===== config.mk =====
export PLATFORM = asap7
export DESIGN_NAME = neuron_scheduler_flat
export DESIGN_NICKNAME = d
export VERILOG_FILES = /design/src/rtl/neuron_scheduler_pkg.sv /design/src/rtl/neuron_scheduler_if.sv /design/src/rtl/neuron_scheduler_spk_fifo.sv /design/src/rtl/neuron_scheduler.sv /design/src/flat_wrapper.sv
export SDC_FILE = /design/constraint.sdc
export NUM_CORES = 1
export LEC_CHECK = 0
export ABC_AREA = 0
export BUFFER_PORTS_ARGS = -buffer_cell BUFx2_ASAP7_75t_R
export CAP_MARGIN = 15
export CORE_MARGIN = 0.75
export CORE_UTILIZATION = 30
export CORNER = TC
export CTS_BUF_LIST = BUFx4_ASAP7_75t_R BUFx8_ASAP7_75t_R
export DETAILED_ROUTE_END_ITERATION = 8
export PLACE_DENSITY = 0.5
export SLEW_MARGIN = 20
export SYNTH_ARGS = -nofsm -noshare
export SYNTH_HDL_FRONTEND = slang
export SYNTH_SLANG_ARGS = --single-unit

===== constraint.sdc =====
# times in ps, capacitances in fF
create_clock -name rawclk -period 860 [get_ports rawclk]
set_input_delay 129 -clock rawclk [delete_from_list [all_inputs] [get_ports rawclk]]
set_output_delay 129 -clock rawclk [all_outputs]
set_load 3 [all_outputs]

===== src/rtl/neuron_scheduler_pkg.sv =====
// Shared types for the neuron scheduler: FSM states and spike-ID word layout.
package neuron_pkg;

  typedef enum logic [1:0] {
    IDLE     = 2'd0,
    RUN      = 2'd1,
    STOPPING = 2'd2
  } sched_state_t;

  localparam int SPKID_W          = 16;
  localparam int SPKID_PARITY_BIT = 15;
  localparam int SPKID_INDEX_LSB  = 0;
  localparam int SPKID_INDEX_W    = 15;

  // Index is passed zero-extended; the parity bit overrides whatever sits at its position.
  function automatic logic [SPKID_W-1:0] make_spkid(input logic parity,
                                                    input logic [SPKID_INDEX_W-1:0] index);
    logic [SPKID_W-1:0] word;
    word = SPKID_W'(index) << SPKID_INDEX_LSB;
    word[SPKID_PARITY_BIT] = parity;
    return word;
  endfunction

endpackage


===== src/rtl/neuron_scheduler_if.sv =====
// Host register-side bundle of the scheduler: divider/run control and the spike FIFO read port.
interface neuron_scheduler_if;
  import neuron_pkg::*;

  logic [31:0]        half_cnt;
  logic               enable;
  logic               spk_rd_en;
  logic               ovf_clr;
  logic               busy;
  logic [SPKID_W-1:0] spk_dout;
  logic               spk_empty;
  logic               spk_overflow;

  modport master (
    output half_cnt, enable, spk_rd_en, ovf_clr,
    input  busy, spk_dout, spk_empty, spk_overflow
  );

  modport slave (
    input  half_cnt, enable, spk_rd_en, ovf_clr,
    output busy, spk_dout, spk_empty, spk_overflow
  );

endinterface


===== src/rtl/neuron_scheduler_spk_fifo.sv =====
// First-word-fall-through spike-ID FIFO with a sticky overflow flag.
module spk_fifo #(
  parameter int WIDTH = 16,
  parameter int DEPTH = 16
) (
  input  logic             clk,
  input  logic             rst_n,
  input  logic             push,
  input  logic [WIDTH-1:0] din,
  input  logic             pop,
  input  logic             ovf_clr,
  output logic [WIDTH-1:0] dout,
  output logic             empty,
  output logic             overflow
);

  localparam int AW = (DEPTH > 1) ? $clog2(DEPTH) : 1;

  logic [WIDTH-1:0] mem [DEPTH];
  logic [AW-1:0]    wr_ptr;
  logic [AW-1:0]    rd_ptr;
  logic [AW:0]      count;
  logic             full;
  logic             do_push;
  logic             do_pop;

  assign empty   = (count == '0);
  assign full    = (count == (AW+1)'(DEPTH));
  assign do_pop  = pop && !empty;
  // A pop frees the slot in the same cycle, so a full FIFO still accepts a simultaneous push.
  assign do_push = push && (!full || do_pop);
  assign dout    = empty ? '0 : mem[rd_ptr];

  always_ff @(posedge clk) begin
    if (do_push) mem[wr_ptr] <= din;
  end

  always_ff @(posedge clk or negedge rst_n) begin
    if (!rst_n) begin
      wr_ptr   <= '0;
      rd_ptr   <= '0;
      count    <= '0;
      overflow <= 1'b0;
    end else begin
      if (do_push) wr_ptr <= wr_ptr + 1'b1;
      if (do_pop)  rd_ptr <= rd_ptr + 1'b1;
      case ({do_push, do_pop})
        2'b10:   count <= count + 1'b1;
        2'b01:   count <= count - 1'b1;
        default: count <= count;
      endcase
      if (ovf_clr)                      overflow <= 1'b0;
      else if (push && full && !do_pop) overflow <= 1'b1;
    end
  end

endmodule


===== src/rtl/neuron_scheduler.sv =====
// Time-multiplexing controller: divides rawclk into neuron_clk, sweeps neuronCounter
// frame by frame and queues motoneuron spike IDs for the host.
module neuron_scheduler
  import neuron_pkg::*;
#(
  parameter int NN         = 8,
  parameter int FIFO_DEPTH = 16
) (
  input  logic               rawclk,
  input  logic               reset_sim_n,
  neuron_scheduler_if.slave  host,
  input  logic               spike_in,
  output logic               neuron_clk,
  output logic [NN+2:0]      neuronCounter,
  output logic               tick,
  output logic               frame_done
);

  localparam int CW = NN + 3;

  sched_state_t       state;
  sched_state_t       state_next;
  logic [31:0]        delay_cnt;
  logic               frame_cnt;
  logic               running;
  logic               toggle;
  logic               advance;
  logic               push;
  logic [CW-1:0]      prev_count;
  logic [SPKID_W-1:0] spk_word;

  assign running = (state != IDLE);
  assign toggle  = running && (delay_cnt >= host.half_cnt);
  assign advance = toggle && neuron_clk;

  always_ff @(posedge rawclk or negedge reset_sim_n) begin
    if (!reset_sim_n) state <= IDLE;
    else              state <= state_next;
  end

  // Stopping only leaves for IDLE once the wrap strobe is out, so a frame is never cut short.
  always_comb begin
    state_next = state;
    case (state)
      IDLE:     if (host.enable) state_next = RUN;
      RUN:      if (!host.enable) state_next = STOPPING;
      STOPPING: begin
        if (host.enable)     state_next = RUN;
        else if (frame_done) state_next = IDLE;
      end
      default:  state_next = IDLE;
    endcase
  end

  always_comb begin
    host.busy = (state != IDLE);
  end

  // Counter only moves on the falling toggle, keeping it stable around each neuron_clk rise.
  always_ff @(posedge rawclk or negedge reset_sim_n) begin
    if (!reset_sim_n) begin
      delay_cnt     <= '0;
      neuron_clk    <= 1'b0;
      neuronCounter <= '0;
      tick          <= 1'b0;
      frame_done    <= 1'b0;
      frame_cnt     <= 1'b0;
    end else begin
      tick       <= advance;
      frame_done <= advance && (&neuronCounter);
      if (advance && (&neuronCounter)) frame_cnt <= ~frame_cnt;
      if (!running) begin
        delay_cnt     <= '0;
        neuron_clk    <= 1'b0;
        neuronCounter <= '0;
      end else if (toggle) begin
        delay_cnt  <= '0;
        neuron_clk <= ~neuron_clk;
        if (neuron_clk) neuronCounter <= neuronCounter + 1'b1;
      end else begin
        delay_cnt <= delay_cnt + 32'd1;
      end
    end
  end

  // During the tick cycle the counter already shows the new value; step back one for the
  // neuron that just finished, and undo the parity flip when that step crossed the wrap.
  assign prev_count = neuronCounter - CW'(1);
  assign push       = tick && (prev_count[1:0] == 2'b11) && spike_in;
  assign spk_word   = make_spkid(frame_cnt ^ frame_done,
                                 SPKID_INDEX_W'(prev_count[CW-1:2]));

  spk_fifo #(
    .WIDTH (SPKID_W),
    .DEPTH (FIFO_DEPTH)
  ) u_spk_fifo (
    .clk      (rawclk),
    .rst_n    (reset_sim_n),
    .push     (push),
    .din      (spk_word),
    .pop      (host.spk_rd_en),
    .ovf_clr  (host.ovf_clr),
    .dout     (host.spk_dout),
    .empty    (host.spk_empty),
    .overflow (host.spk_overflow)
  );

endmodule

===== src/flat_wrapper.sv =====
// flat-port wrapper written by rule: the top's interface ports become plain ports
module neuron_scheduler_flat import neuron_pkg::*;
#(
  parameter int NN         = 8,
  parameter int FIFO_DEPTH = 16
)
  (rawclk, reset_sim_n, spike_in, neuron_clk, neuronCounter, tick, frame_done, host_half_cnt, host_enable, host_spk_rd_en, host_ovf_clr, host_busy, host_spk_dout, host_spk_empty, host_spk_overflow);
  neuron_scheduler_if host_i ();
  input  logic rawclk;
  input  logic reset_sim_n;
  input  logic spike_in;
  output logic neuron_clk;
  output logic [NN+2:0] neuronCounter;
  output logic tick;
  output logic frame_done;
  input wire logic [$bits(host_i.half_cnt)-1:0] host_half_cnt;
  input wire logic [$bits(host_i.enable)-1:0] host_enable;
  input wire logic [$bits(host_i.spk_rd_en)-1:0] host_spk_rd_en;
  input wire logic [$bits(host_i.ovf_clr)-1:0] host_ovf_clr;
  output wire logic [$bits(host_i.busy)-1:0] host_busy;
  output wire logic [$bits(host_i.spk_dout)-1:0] host_spk_dout;
  output wire logic [$bits(host_i.spk_empty)-1:0] host_spk_empty;
  output wire logic [$bits(host_i.spk_overflow)-1:0] host_spk_overflow;
  assign host_i.half_cnt = host_half_cnt;
  assign host_i.enable = host_enable;
  assign host_i.spk_rd_en = host_spk_rd_en;
  assign host_i.ovf_clr = host_ovf_clr;
  assign host_busy = host_i.busy;
  assign host_spk_dout = host_i.spk_dout;
  assign host_spk_empty = host_i.spk_empty;
  assign host_spk_overflow = host_i.spk_overflow;
  neuron_scheduler #(.NN(NN), .FIFO_DEPTH(FIFO_DEPTH)) u_core (.rawclk(rawclk), .reset_sim_n(reset_sim_n), .host(host_i), .spike_in(spike_in), .neuron_clk(neuron_clk), .neuronCounter(neuronCounter), .tick(tick), .frame_done(frame_done));
endmodule

# Yosys cells after proc, flatten, opt, wreduce, memory -nomap -nowiden
# Memory sizes are Yosys's and may differ from the RTL's.
# Cells that the tools add are included.
# word_totals
word_cells,73
ram_bits,160
register_bits,63
mem_count,1
out_inout_bits,33
# mem_list
name,depth,width,read_ports,rd_clocked_by_memory_dff,write_ports,line_no,text
u_core.u_spk_fifo.mem,16,10,1,0,1,neuron_scheduler_spk_fifo.sv:19,logic [WIDTH-1:0] mem [DEPTH];
# op_classes
n_bitwise,3
n_lt_le_gt_ge,1
mux,18
reduce_logical,21
eq_ne,11
n_addsub,7
# ops
op,count
32-bit two-way mux,2
11-bit two-way mux,3
"32-bit by 1-bit adder with 32-bit output, second input constant",1
32-bit greater-or-equal comparator,1
16-bit two-way mux,1
"11-bit by 1-bit adder with 11-bit output, second input constant",1
11-bit AND reduction,1
"11-bit by 1-bit subtractor with 11-bit output, second input constant",1
5-bit case mux with 2 select lines,1
1-bit logical AND,9
"4-bit by 1-bit adder with 4-bit output, second input constant",2
2-bit two-way mux,4
"2-bit equality test, second input constant",3
1-bit two-way mux,6
"2-bit != test, second input constant",3
2-bit case mux with 3 select lines,1
2-bit nonzero test,3
"5-bit by 1-bit adder with 5-bit output, second input constant",1
"5-bit equality test, second input constant",1
5-bit zero test,1
"5-bit by 1-bit subtractor with 5-bit output, second input constant",1
"2-bit by 1-bit equality test with 1-bit output, second input constant",2
1-bit zero test,3
"3-bit by 2-bit != test with 1-bit output, second input constant",1
other kinds (7),8

# Longest topological paths before layout
# Gate-level depths: netlist of the first run.
# depth
word_depth,8
mapped_depth,10
ltp_nobuf,10

# Cells and area by module
# From an unflattened synthesis of the first run, not the netlist that was laid out.
# unflattened
cells_unflattened,1696
hier_area_um2,229.620
# modules_own_cells
module,area_each_um2,seq_area_each_um2,instances,cells_per_inst
spk_fifo,181.608,79.957,1,1364
neuron_scheduler,48.012,18.575,1,332

# Worst setup path after synthesis of the first run
# No wires, ideal clock.
# synth_timing
kind,reg2reg
startpoint,reg u_core.delay_cnt[3]
endpoint,reg u_core.delay_cnt[30]
setup_ps,18.5
setup_slack_ps,378.1
path_stages_with_launch,10
arrival_ps,463.4
required_ps,841.5
n_path_buf,1
synth_period_minus_slack_ps,481.9
path_cell_list,DFFASRHQNx1 -> OR5x1 -> OR5x1 -> BUFx3 -> OR4x1 -> OR5x1 -> OR3x1 -> OR3x1 -> XOR2x2 -> AND2x4
# synth_via
elab_chain_len,4
# synth_lines
item,line_no,text
from (decl),neuron_scheduler.sv:23,logic [31:0] delay_cnt;
from (signal assigned),neuron_scheduler.sv:81,delay_cnt <= delay_cnt + 32'd1;
32-bit greater-or-equal comparator,neuron_scheduler.sv:33,assign toggle = running && (delay_cnt >= host.half_cnt);
1-bit logical AND,neuron_scheduler.sv:33,
32-bit two-way mux *,neuron_scheduler.sv:76,end else if (toggle) begin
32-bit two-way mux *,neuron_scheduler.sv:72,if (!running) begin
# Every way passes the cells marked *; elsewhere a longest branch is shown, timed or not.
# A chain may end at the register's enable or synchronous reset.

# Final worst setup path of the first run
# layout_timing
startpoint,reg u_core.u_spk_fifo.rd_ptr[2]
endpoint,out host_spk_dout[1]
# layout_via
elab_chain_len,2
# layout_lines
item,line_no,text
from (decl),neuron_scheduler_spk_fifo.sv:21,logic [AW-1:0] rd_ptr;
from (signal assigned),neuron_scheduler_spk_fifo.sv:46,if (do_pop) rd_ptr <= rd_ptr + 1'b1;
memory read 16 x 10 bit,n/a,
16-bit two-way mux,neuron_scheduler_spk_fifo.sv:32,assign dout = empty ? '0 : mem[rd_ptr];
to (decl),flat_wrapper.sv:21,output wire logic [$bits(host_i.spk_dout)-1:0] host_spk_dout;
# No other way between the ends.

==> metrics.sh, run 1 <==
RUN_STATUS='completed'
RESIZE_COUNT_POST_CTS=0
PORT_BUFFERS=64
DRT_FIRST_ITER_VIOLATIONS=191
ROWS=87
FIRST_GLOBAL_VIAS=9746
LAYOUT_WORST_PATH_CYCLE_SHARE_PCT=73.2
PERIOD_NEEDED_PS=630
CRITICAL_PATH_ARRIVAL_PS=501
FINAL-SETUP-VIOL-COUNT=0
ROOT_BUFFER='BUFx8_ASAP7_75t_R'
N_ANTENNA_CELL=0
MIN_DELAY_WORST_ENDPOINT='u_core.state[1]'
H_TREE_DEPTH=1
TIMING.RR.START='u_core.delay_cnt[3]'
PLACE.DETAILED.HPWL_UM=2380
FMAX_MHz=1590
TNS_PS=0
GLOBAL_ROUTE_WIRE_LENGTH_BEFORE_REPAIR_UM=5530
REGTOREGSETUPSLACK_PS=347
CLKTRANSATPATHREGS_PS=16
CRITICAL_PATH_PEAK_FANOUT=22
RSZ0062_AT_GRT='no'
MAPPEDNETLISTAREA_SQ_UM=170
RD_PLACE_CONGESTION=0.546
FINALCLOCKSKEW_PS=7.28
FIN_NETS=1414
GRT_START_MAX_NET_PINS=132
CORE-AREA_SQ_UM=558
FINAL_UTIL_PCT=32.9
VIAS=11300
POWER_DENSITY_nW_PER_UM2=4650
YOSYSWARNINGCOUNT=1
SETUP_WS_PRE_CTS_PS=331
NETLIST.TOP_CELL.BY_AREA='DFFHQNx1_ASAP7_75t_R'
POST_SYNTH_INST_COUNT=1300
PATH_CLASS='reg2out'
CP-START-KIND='register'
GRTUSAGETOTAL_PCT=6.78
POST-ROUTE-WORST-SETUP-SLACK_PS=230
SYNTH_SEQ_AREA_SHARE_PCT=41.6
MAX_CAP_VIOL_COUNT=0
AREA_GROWTH_SYN_TO_LAYOUT_PCT=8.25
TIMING.CRITICAL_PATH.TO_TYPE='output port'
DRT-PASS1-ITER-COUNT=4
LEAKAGE_uW=0.167
TRITONCTS='built'
POWER.SWITCHING_FRACTION_PCT=32.3
CRITPATHREQUIREDTIME_PS=731
HOLD_PATH.STARTPOINT='host_enable'
TRANSITION_TIME_AT_THE_PIN_WITH_THE_LEAST_SLEW_MARGIN_PS=304
CTS_MADE_BUFFERS=29
SYNTH-ASYNC-RESET-RATIO_PCT=28.3
P_SW_uW=276
MIN_PATH_CELLS=2
POST_SYNTH_MAIN_AREA_CONTRIBUTORS='DFFHQNx1_ASAP7_75t_R (28%), DFFASRHQNx1_ASAP7_75t_R (14%), NAND2x1_ASAP7_75t_R (12%)'
START_UTIL_PCT=30.4
SYNTH.FF_LATCH_COUNT=223
SYNTH_FF_TYPE='DFFHQNx1_ASAP7_75t_R'
ROUTED_WL_UM=3660
FINISH.INSTANCE_AREA_SQ_UM=184
DIE_W_UM=25.3
DPL-INSTANCE-AREA_SQ_UM=176
GLOBALROUTEOVERFLOWTOTAL=0
YOSYS.CELL_TYPES.COUNT=33
DRTANTENNAVIOLNETS=0
LAYOUT-DRIVE-GT1-SHARE_PCT=37.3
DIE-HEIGHT_UM=25.3
FINALMAXSLEWVIOLATIONS=0
POST-SYNTH-TOP-AREA-FRACTION_PCT=27.5
POST-CTS-SETUP-BUFFERS=0
SYN_AVG_CELL_AREA_SQ_UM=0.130
RR_ENDPOINT='u_core.delay_cnt[30]'
CLOCK_NETWORK_LATENCY_TO_THE_LATER_PIN_OF_THE_WORST_SKEW_PAIR_PS=87
DIEAREA_SQ_UM=639
PEAKVDDDROP_mV=3.03
POST_DRT_WL_PER_CELL_UM=2.33
R2R_WORST_PATH_DEPTH=8
CLOCK_PATH_BUFFERS=3
DRC=0
COMB_POWER_SHARE_PCT=31.9
CLOCK_POWER_SHARE_PCT=32.5
CLOCK-SINKS=223
IO-PIN-COUNT=71
POSTCTSHOLDBUFS=0
VIAS_PER_CELL=7.18
SLEW_HEADROOM_PCT=4.92
SEQ_POWER_SHARE_PCT=35.6
TIMING.HOLD.WORST.CLASS='in2reg'
HOLD-WORST-SLACK_PS=51.8
HOLD_VIOL=0
INTERNAL-POWER_uW=578
==> worst max-delay path: stages, from the launching register on <==
cell                     delay, ps
DFFASRHQNx1_ASAP7_75t_R        133
INVx1_ASAP7_75t_R              108
OA211x2_ASAP7_75t_R             79
OR3x1_ASAP7_75t_R               30
INVx1_ASAP7_75t_R               10
OA21x2_ASAP7_75t_R              21
BUFx2_ASAP7_75t_R               24
==> synth_stat cells, types with 6 or more instances <==
master,count
AND2x2_ASAP7_75t_R,61
AND3x1_ASAP7_75t_R,56
AO21x1_ASAP7_75t_R,62
AOI21x1_ASAP7_75t_R,6
BUFx2_ASAP7_75t_R,91
DFFASRHQNx1_ASAP7_75t_R,63
DFFHQNx1_ASAP7_75t_R,160
INVx1_ASAP7_75t_R,106
NAND2x1_ASAP7_75t_R,233
NOR2x1_ASAP7_75t_R,10
OA211x2_ASAP7_75t_R,77
OA21x2_ASAP7_75t_R,176
OAI21x1_ASAP7_75t_R,9
OR2x2_ASAP7_75t_R,29
OR3x1_ASAP7_75t_R,58
OR4x1_ASAP7_75t_R,12
OR5x1_ASAP7_75t_R,12
XNOR2x2_ASAP7_75t_R,40
XOR2x2_ASAP7_75t_R,10
==> layout make-up <==
cell class / count / area [sq um]
clock buffer: 45 / 7.14
clock inverter: 7 / 0.481
fill: 2589 / 375
inverter: 106 / 4.64
multi-input combinational: 877 / 87.6
sequential: 223 / 70.5
tap: 174 / 5.07
tie: 69 / 3.02
timing repair buffer: 68 / 5.07
==> worst max-delay path by stage <==
stage                                      from                    to  cells after the start  slack (ps)
floorplan                   u_core.delay_cnt[3]  u_core.delay_cnt[30]                      9         378
global placement    u_core.u_spk_fifo.rd_ptr[2]      host_spk_dout[0]                      6         335
detailed placement  u_core.u_spk_fifo.rd_ptr[2]      host_spk_dout[0]                      6         331
CTS                 u_core.u_spk_fifo.rd_ptr[2]      host_spk_dout[0]                      6         233
global route        u_core.u_spk_fifo.rd_ptr[2]      host_spk_dout[1]                      6         210
finish              u_core.u_spk_fifo.rd_ptr[2]      host_spk_dout[1]                      6         230
==> sequential cells by signal (all words and copies together), names as in the netlist, 2 cells and up <==
signal                    flops
u_core.delay_cnt             32
u_core.neuronCounter         11
u_core.state                  2
u_core.u_spk_fifo.count       5
u_core.u_spk_fifo.mem       160
u_core.u_spk_fifo.rd_ptr      4
u_core.u_spk_fifo.wr_ptr      4
==> power groups by stage <==
stage / sequential, uW / combinational, uW / clock, uW
2_1_floorplan: 304 / 239 / 0
3_3_place_gp: 312 / 276 / 0
3_5_place_dp: 312 / 275 / 0
4_1_cts: 304 / 275 / 282
5_1_grt: 305 / 287 / 293
6_report: 304 / 273 / 277
==> per-layer routing <==
layer	track usage (%)	wire length, um	up-vias
M1	-	-	4419
M2	16.9	1620	6336
M3	13.3	1730	435
M4	1.55	224	73
M5	1.30	88	0
M6	0	0	0
M7	0	0	-
==> layout by cell type (no fill, tap or decap), types with 56 or more instances in the layout <==
cell type	Yosys	final
BUFx2_ASAP7_75t_R	91	64
NAND2x1_ASAP7_75t_R	233	233
OR3x1_ASAP7_75t_R	58	58
OA21x2_ASAP7_75t_R	176	176
AND2x2_ASAP7_75t_R	61	61
AND3x1_ASAP7_75t_R	56	56
DFFHQNx1_ASAP7_75t_R	160	160
INVx1_ASAP7_75t_R	106	108
DFFASRHQNx1_ASAP7_75t_R	63	63
AO21x1_ASAP7_75t_R	62	62
TIEHIx1_ASAP7_75t_R	1	63
OA211x2_ASAP7_75t_R	77	77
==> through the flow <==
step | std cells | total power, uW
floorplan | 1367 | 542
finish | 1569 | 854
CTS | 1569 | 861
global route | 1569 | 884
global placement | 1517 | 587
detailed placement | 1517 | 587
==> logic make-up after synthesis <==
logic type / count (synthesis) / share of synthesized area [%]
xor+xnor: 50 / 4.73
simple gates: 476 / 25.0
compound gates: 346 / 21.5
flops: 223 / 41.6
buf+inv: 198 / 6.70
other cells: 2 / 0.0516
fa+ha+maj: 5 / 0.473
(Power assumes the default switching activity.)
==> run 2: changes to the inputs <==
clock period = 629 ps   (was 860 ps; I/O delays follow)
==> run 2 against run 1 <==
Cell area is 0.64% higher. Sequential share of layout area is 0.25 points lower. Clock skew is 1.8 ps lower. Cell count is 0.13% higher. Setup slack worse by 190 ps. Power is 40% higher. Critical endpoint unchanged. Largest cell class unchanged.
==> metrics.sh, run 2 (same netlist as run 1, synthesis figures left out) <==
RUN_STATUS='completed'
TRITONCTS='built'
DIEAREA_SQ_UM=639
WORST-PATH-BUF-INV=6
SLEW_HEADROOM_PCT=25.6
REGMOSTFLOPS='u_core.u_spk_fifo.mem'
CLKTRANSATPATHREGS_PS=15
LAYOUT_WORST_PATH_CYCLE_SHARE_PCT=93.4
CP-START-KIND='register'
CRITICAL_PATH_ARRIVAL_PS=493
POWER_DENSITY_nW_PER_UM2=6460
PATH_CLASS='reg2out'
CLOCK-SINKS=223
GLOBALROUTEOVERFLOWTOTAL=0
VIAS=11300
POST-ROUTE-WORST-SETUP-SLACK_PS=41.3
GRT_UTIL_M3_PCT=12.9
PLACE.DETAILED.HPWL_UM=2260
SLOWEST_STAGE='DFFASRHQNx1_ASAP7_75t_R'
FILLERS=2590
ROOT_BUFFER='BUFx8_ASAP7_75t_R'
GLOBAL_ROUTE_WIRE_LENGTH_BEFORE_REPAIR_UM=5420
N_ANTENNA_CELL=0
PERIOD_NEEDED_PS=588
DRC=0
TRANSITION_TIME_AT_THE_PIN_WITH_THE_LEAST_SLEW_MARGIN_PS=238
CP_CELL_SEQUENCE='BUFx6f, BUFx24, BUFx24, NAND2x1, OA211x2, INVx1, OA211x2, OR3x1, INVx1, OA21x2, BUFx2'
POST-CTS-SETUP-BUFFERS=0
GRT_START_MAX_NET_PINS=132
DRT_FIRST_ITER_VIOLATIONS=150
LEAKAGE_uW=0.169
CLOCK_PATH_BUFFERS=3
LARGEST_REGISTER_FFS=160
FINAL-SETUP-VIOL-COUNT=0
CP_TOP_FAMILY='buffers and inverters'
SETUP_WS_PRE_CTS_PS=118
START_UTIL_PCT=30.4
ROUTED_WL_UM=3540
POSTCTSHOLDBUFS=0
HOLD_VIOL=0
CRITPATHREQUIREDTIME_PS=535
FINAL_CELL_MIX='NAND2x1_ASAP7_75t_R (233), OA21x2_ASAP7_75t_R (176), DFFHQNx1_ASAP7_75t_R (160)'
PORT_BUFFERS=64
DIE-HEIGHT_UM=25.3
DETAILED_ROUTING_WIRELENGTH_ON_M2_UM=1580
M3ROUTEDLENGTH_UM=1670
FIN_NETS=1417
TIMING.CRITICAL_PATH.TO_TYPE='output port'
GRTUSAGETOTAL_PCT=6.58
POST_DRT_WL_PER_CELL_UM=2.26
DRT-PASS1-ITER-COUNT=3
PEAKVDDDROP_mV=2.68
TNS_PS=0
H_TREE_DEPTH=1
LAYOUT-DRIVE-GT1-SHARE_PCT=37.5
IO-PIN-COUNT=71
TIMING.HOLD.WORST.CLASS='in2reg'
CORE-AREA_SQ_UM=558
CRITICAL_PATH_PEAK_FANOUT=64
ROWS=87
GROUTE.LAYER.M4.USAGE_PCT=1.71
FIRST_GLOBAL_VIAS=9962
VIAS_PER_CELL=7.21
DIE_W_UM=25.3
LARGEST_REGISTERS='u_core.u_spk_fifo.mem: 160 flops, u_core.delay_cnt: 32 flops, u_core.neuronCounter: 11 flops'
RESIZE_COUNT_POST_CTS=0
DRTANTENNAVIOLNETS=0
CLOCK_NETWORK_LATENCY_TO_THE_LATER_PIN_OF_THE_WORST_SKEW_PAIR_PS=85
GLOBAL_ROUTE.PEAK_USAGE_LAYER='M2'
AREA_GROWTH_SYN_TO_LAYOUT_PCT=8.94
FINALCLOCKSKEW_PS=5.45
FINALMAXSLEWVIOLATIONS=0
DETAILROUTE.WIRELENGTH.M4_UM=208
TIMING.CRITICAL_PATH.SLOWEST_CELL_DELAY_PS=65
GRT.M2_USAGE_PCT=16.3
CTS_MADE_BUFFERS=29
FMAX_MHz=1700
RD_PLACE_CONGESTION=0.524
FINAL_COMMON_CELL='NAND2x1_ASAP7_75t_R'
RSZ0062_AT_GRT='no'
MAX_CAP_VIOL_COUNT=0
## run 2: cell types whose count changed in the layout (fill, tap and decap cells not counted), sizes merged
cell,change
BUF,+6
INV,-4
## run 2: stage by stage
stage	instance area, sq um	utilization [%]	total power, uW	instances	hold WS [ps]
floorplan	173	-	741	1367	63.0
global placement	176	31.5	806	1518	64.3
detailed placement	176	31.5	806	1518	64.0
CTS	184	32.9	1190	1569	15.9
global route	185	33.1	1240	1571	14.4
finish	185	33.1	1190	1571	19.0
## run 2: metal layers
metal,up-vias,part of all wire (%)
M1,4424,-
M2,6393,45
M3,420,47
M4,85,5.9
M5,0,2.3
M6,0,0
M7,-,0
## run 2: worst reg2reg max path, delay by kind of cell (launching register included)
kind / cells / stage delay [ps]
and+or+nand+nor: 7 / 375
DFF: 1 / 81
xor gates and xnor gates: 1 / 40
## run 2: final cells by class
cell class,instances,area [sq um],area share (%)
inverters,106,4.64,2.51
clock buffers,48,7.67,4.15
repair buffers,71,6.04,3.27
flip-flops and latches,223,70.5,38.2
clock inverters,3,0.175,0.0947
well taps,174,5.07,2.75
tie cells,69,3.02,1.63
multi-input cells,877,87.6,47.4
## run 2: final timing paths
check / from / endpoint / slack (ps) / depth (start not counted)
min in group asynchronous: reset_sim_n / u_core.delay_cnt[3] / 20 / 1
min: host_enable / u_core.state[1] / 19 / 2
max reg2reg: u_core.delay_cnt[3] / u_core.delay_cnt[30] / 115 / 8
max in group asynchronous: reset_sim_n / u_core.u_spk_fifo.wr_ptr[0] / 491 / 2
min reg2reg: u_core.u_spk_fifo.mem[10][7] / u_core.u_spk_fifo.mem[10][7] / 64 / 2
max: u_core.u_spk_fifo.rd_ptr[0] / host_spk_dout[1] / 41 / 11
## run 2: where the power goes
group          switching (uW)  internal (uW)  leakage [uW]
Sequential               16.3            393        0.0435
Combinational             203            195         0.115
Clock                     153            232        0.0104
Total                     373            820         0.169
==> run 3: changes to the inputs <==
BUFFER_PORTS_ARGS = -buffer_cell BUFx4_ASAP7_75t_R   (was -buffer_cell BUFx2_ASAP7_75t_R)
==> run 3 against run 2 <==
Setup slack better by 34 ps. Clock skew grew 0.55 ps. First-iteration DRC count grew 27%. Flip-flop and latch count unchanged. Cell area grew 0.95%. Critical path depth shrank 2. Maximum frequency grew 6.2%. Via count decreased by 0.22%. Cell count about the same. Largest cell class unchanged. Highest routed layer unchanged.
==> metrics.sh, run 3 (same netlist as run 1, synthesis figures left out) <==
IO-PIN-COUNT=71
COMB_POWER_SHARE_PCT=34.7
PATH_CLASS='reg2out'
SLEW_HEADROOM_PCT=28.4
DRT-PASS1-ITER-COUNT=4
INTERNAL-POWER_uW=817
POSTCTSHOLDBUFS=0
CRITICAL_PATH_PEAK_FANOUT=55
DIE-HEIGHT_UM=25.3
DETAILROUTE.WIRELENGTH.M4_UM=194
RD_PLACE_CONGESTION=0.522
FINAL_COMMON_CELL='NAND2x1_ASAP7_75t_R'
CRITICAL_PATH_ARRIVAL_PS=459
SLOWEST_STAGE='DFFASRHQNx1_ASAP7_75t_R'
TNS_PS=0
TIMING.CRITICAL_PATH.SLOWEST_CELL_DELAY_PS=63
VIAS=11300
TRANSITION_TIME_AT_THE_PIN_WITH_THE_LEAST_SLEW_MARGIN_PS=229
CRITPATHREQUIREDTIME_PS=535
MAX_CAP_VIOL_COUNT=0
START_UTIL_PCT=30.4
DR.MAX_LAYER_USED='M5'
REGTOREGSETUPSLACK_PS=116
ROOT_BUFFER='BUFx8_ASAP7_75t_R'
CTS_MADE_BUFFERS=29
DIE_W_UM=25.3
LAYOUT-DRIVE-GT1-SHARE_PCT=37.6
M3ROUTEDLENGTH_UM=1680
POST_DRT_WL_PER_CELL_UM=2.25
LARGEST_REGISTERS='u_core.u_spk_fifo.mem: 160 flops, u_core.delay_cnt: 32 flops, u_core.neuronCounter: 11 flops'
PLACE.DETAILED.HPWL_UM=2240
RSZ0062_AT_GRT='no'
AREA_GROWTH_SYN_TO_LAYOUT_PCT=9.98
RESIZE_COUNT_POST_CTS=0
POWER_DENSITY_nW_PER_UM2=6420
PERIOD_NEEDED_PS=554
GLOBAL_ROUTE_WIRE_LENGTH_BEFORE_REPAIR_UM=5450
RUN_STATUS='completed'
CP_CELL_SEQUENCE='BUFx6f, BUFx24, BUFx16f, NAND2x1, OA211x2, OR3x1, AND3x1, OA21x2, BUFx4'
POWER.SWITCHING_FRACTION_PCT=31.7
GRTUSAGETOTAL_PCT=6.61
CLOCK-SINKS=223
DRTANTENNAVIOLNETS=0
TIMING.HOLD.WORST.CLASS='in2reg'
CLKTRANSATPATHREGS_PS=16
P_SW_uW=380
HOLD_PATH.STARTPOINT='host_enable'
REGAREA_SQ_UM=70.5
FINALCLOCKSKEW_PS=6.00
ROUTED_WL_UM=3540
VIAS_PER_CELL=7.19
REGMOSTFLOPS='u_core.u_spk_fifo.mem'
CLOCK_PATH_BUFFERS=3
RR_ENDPOINT='u_core.delay_cnt[30]'
DPL-INSTANCE-AREA_SQ_UM=178
CLOCK_POWER_SHARE_PCT=31.1
CP_TOP_FAMILY='buffers and inverters'
DRT_FIRST_ITER_VIOLATIONS=191
FIRST_GLOBAL_VIAS=9930
H_TREE_DEPTH=1
DIEAREA_SQ_UM=639
GRT_START_MAX_NET_PINS=132
FILLERS=2618
DRC=0
WORST-PATH-BUF-INV=4
CP-START-KIND='register'
DETAILED_ROUTING_WIRELENGTH_ON_M2_UM=1580
FIN_NETS=1417
LARGEST_REGISTER_FFS=160
FINALMAXSLEWVIOLATIONS=0
PORT_BUFFERS=64
SEQ_POWER_SHARE_PCT=34.2
FMAX_MHz=1810
MIN_PATH_CELLS=2
LAYOUT_WORST_PATH_CYCLE_SHARE_PCT=88.0
POST-CTS-SETUP-BUFFERS=0
TIMING.CRITICAL_PATH.TO_TYPE='output port'
FINAL-SETUP-VIOL-COUNT=0
N_ANTENNA_CELL=0
CLOCK_NETWORK_LATENCY_TO_THE_LATER_PIN_OF_THE_WORST_SKEW_PAIR_PS=85
FINISH.INSTANCE_AREA_SQ_UM=187
CORE-AREA_SQ_UM=558
GLOBALROUTEOVERFLOWTOTAL=0
FINALPOWER_uW=1200
AREA_OCCUPIED_BY_MULTI_INPUT_GATES_SQ_UM=87.6
R2R_WORST_PATH_DEPTH=8
FINAL_CELL_MIX='NAND2x1_ASAP7_75t_R (233), OA21x2_ASAP7_75t_R (176), DFFHQNx1_ASAP7_75t_R (160)'
LEAKAGE_uW=0.172
HOLD_VIOL=0
MIN_DELAY_WORST_ENDPOINT='u_core.state[1]'
ROWS=87
TIMING.RR.START='u_core.delay_cnt[3]'
PEAKVDDDROP_mV=2.17
TRITONCTS='built'
[run 3: layout make-up]
| type | count | share of cell area, % |
|---|---|---|
| tie cells | 69 | 1.62 |
| clock buffers | 44 | 3.74 |
| multi-input cells | 877 | 47.0 |
| well taps | 174 | 2.72 |
| inverters | 106 | 2.49 |
| flip-flops and latches | 223 | 37.8 |
| repair buffers | 71 | 4.24 |
| clock inverters | 8 | 0.414 |
[run 3: layer usage]
layer | up-vias | GRT usage [%]
M1 | 4425 | -
M2 | 6381 | 16.4
M3 | 413 | 13.1
M4 | 78 | 1.57
M5 | 0 | 1.11
M6 | 0 | 0
M7 | - | 0
[run 3: worst max path at each step]
stage,startpoint,to,slack (ps),cells past startpoint
global route,u_core.u_spk_fifo.rd_ptr[0],host_spk_dout[0],48,9
detailed placement,u_core.delay_cnt[3],u_core.delay_cnt[30],119,8
floorplan,u_core.delay_cnt[3],u_core.delay_cnt[30],147,9
finish,u_core.u_spk_fifo.rd_ptr[0],host_spk_dout[0],75,9
global placement,u_core.delay_cnt[3],u_core.delay_cnt[30],122,8
CTS,u_core.u_spk_fifo.rd_ptr[0],host_spk_dout[7],62,9
[run 3: worst register-to-register path, stage by stage (launching register included)]
cell and delay (ps):
DFFASRHQNx1_ASAP7_75t_R 81, OR5x1_ASAP7_75t_R 68, OR5x1_ASAP7_75t_R 76, OR4x1_ASAP7_75t_R 63
OR5x1_ASAP7_75t_R 65, OR3x1_ASAP7_75t_R 44, OR3x1_ASAP7_75t_R 42, XOR2x2_ASAP7_75t_R 39
AND2x4_ASAP7_75t_R 18
[run 3: stage by stage]
stage | std cells | utilization (%) | hold slack, ps | setup WS, ps
after floorplan | 1367 | - | 63.0 | 147
after global placement | 1516 | 31.8 | 64.3 | 122
after detailed placement | 1516 | 31.8 | 64.0 | 119
after CTS | 1568 | 33.2 | 17.7 | 62.0
after global routing | 1572 | 33.4 | 16.1 | 47.6
final | 1572 | 33.4 | 23.7 | 75.3
[run 3: power groups by stage]
stage	combinational (uW)	sequential (uW)	clock (uW)
2_1_floorplan	326	415	0
3_3_place_gp	400	421	0
5_1_grt	437	410	396
4_1_cts	401	410	381
3_5_place_dp	400	421	0
6_report	415	410	373
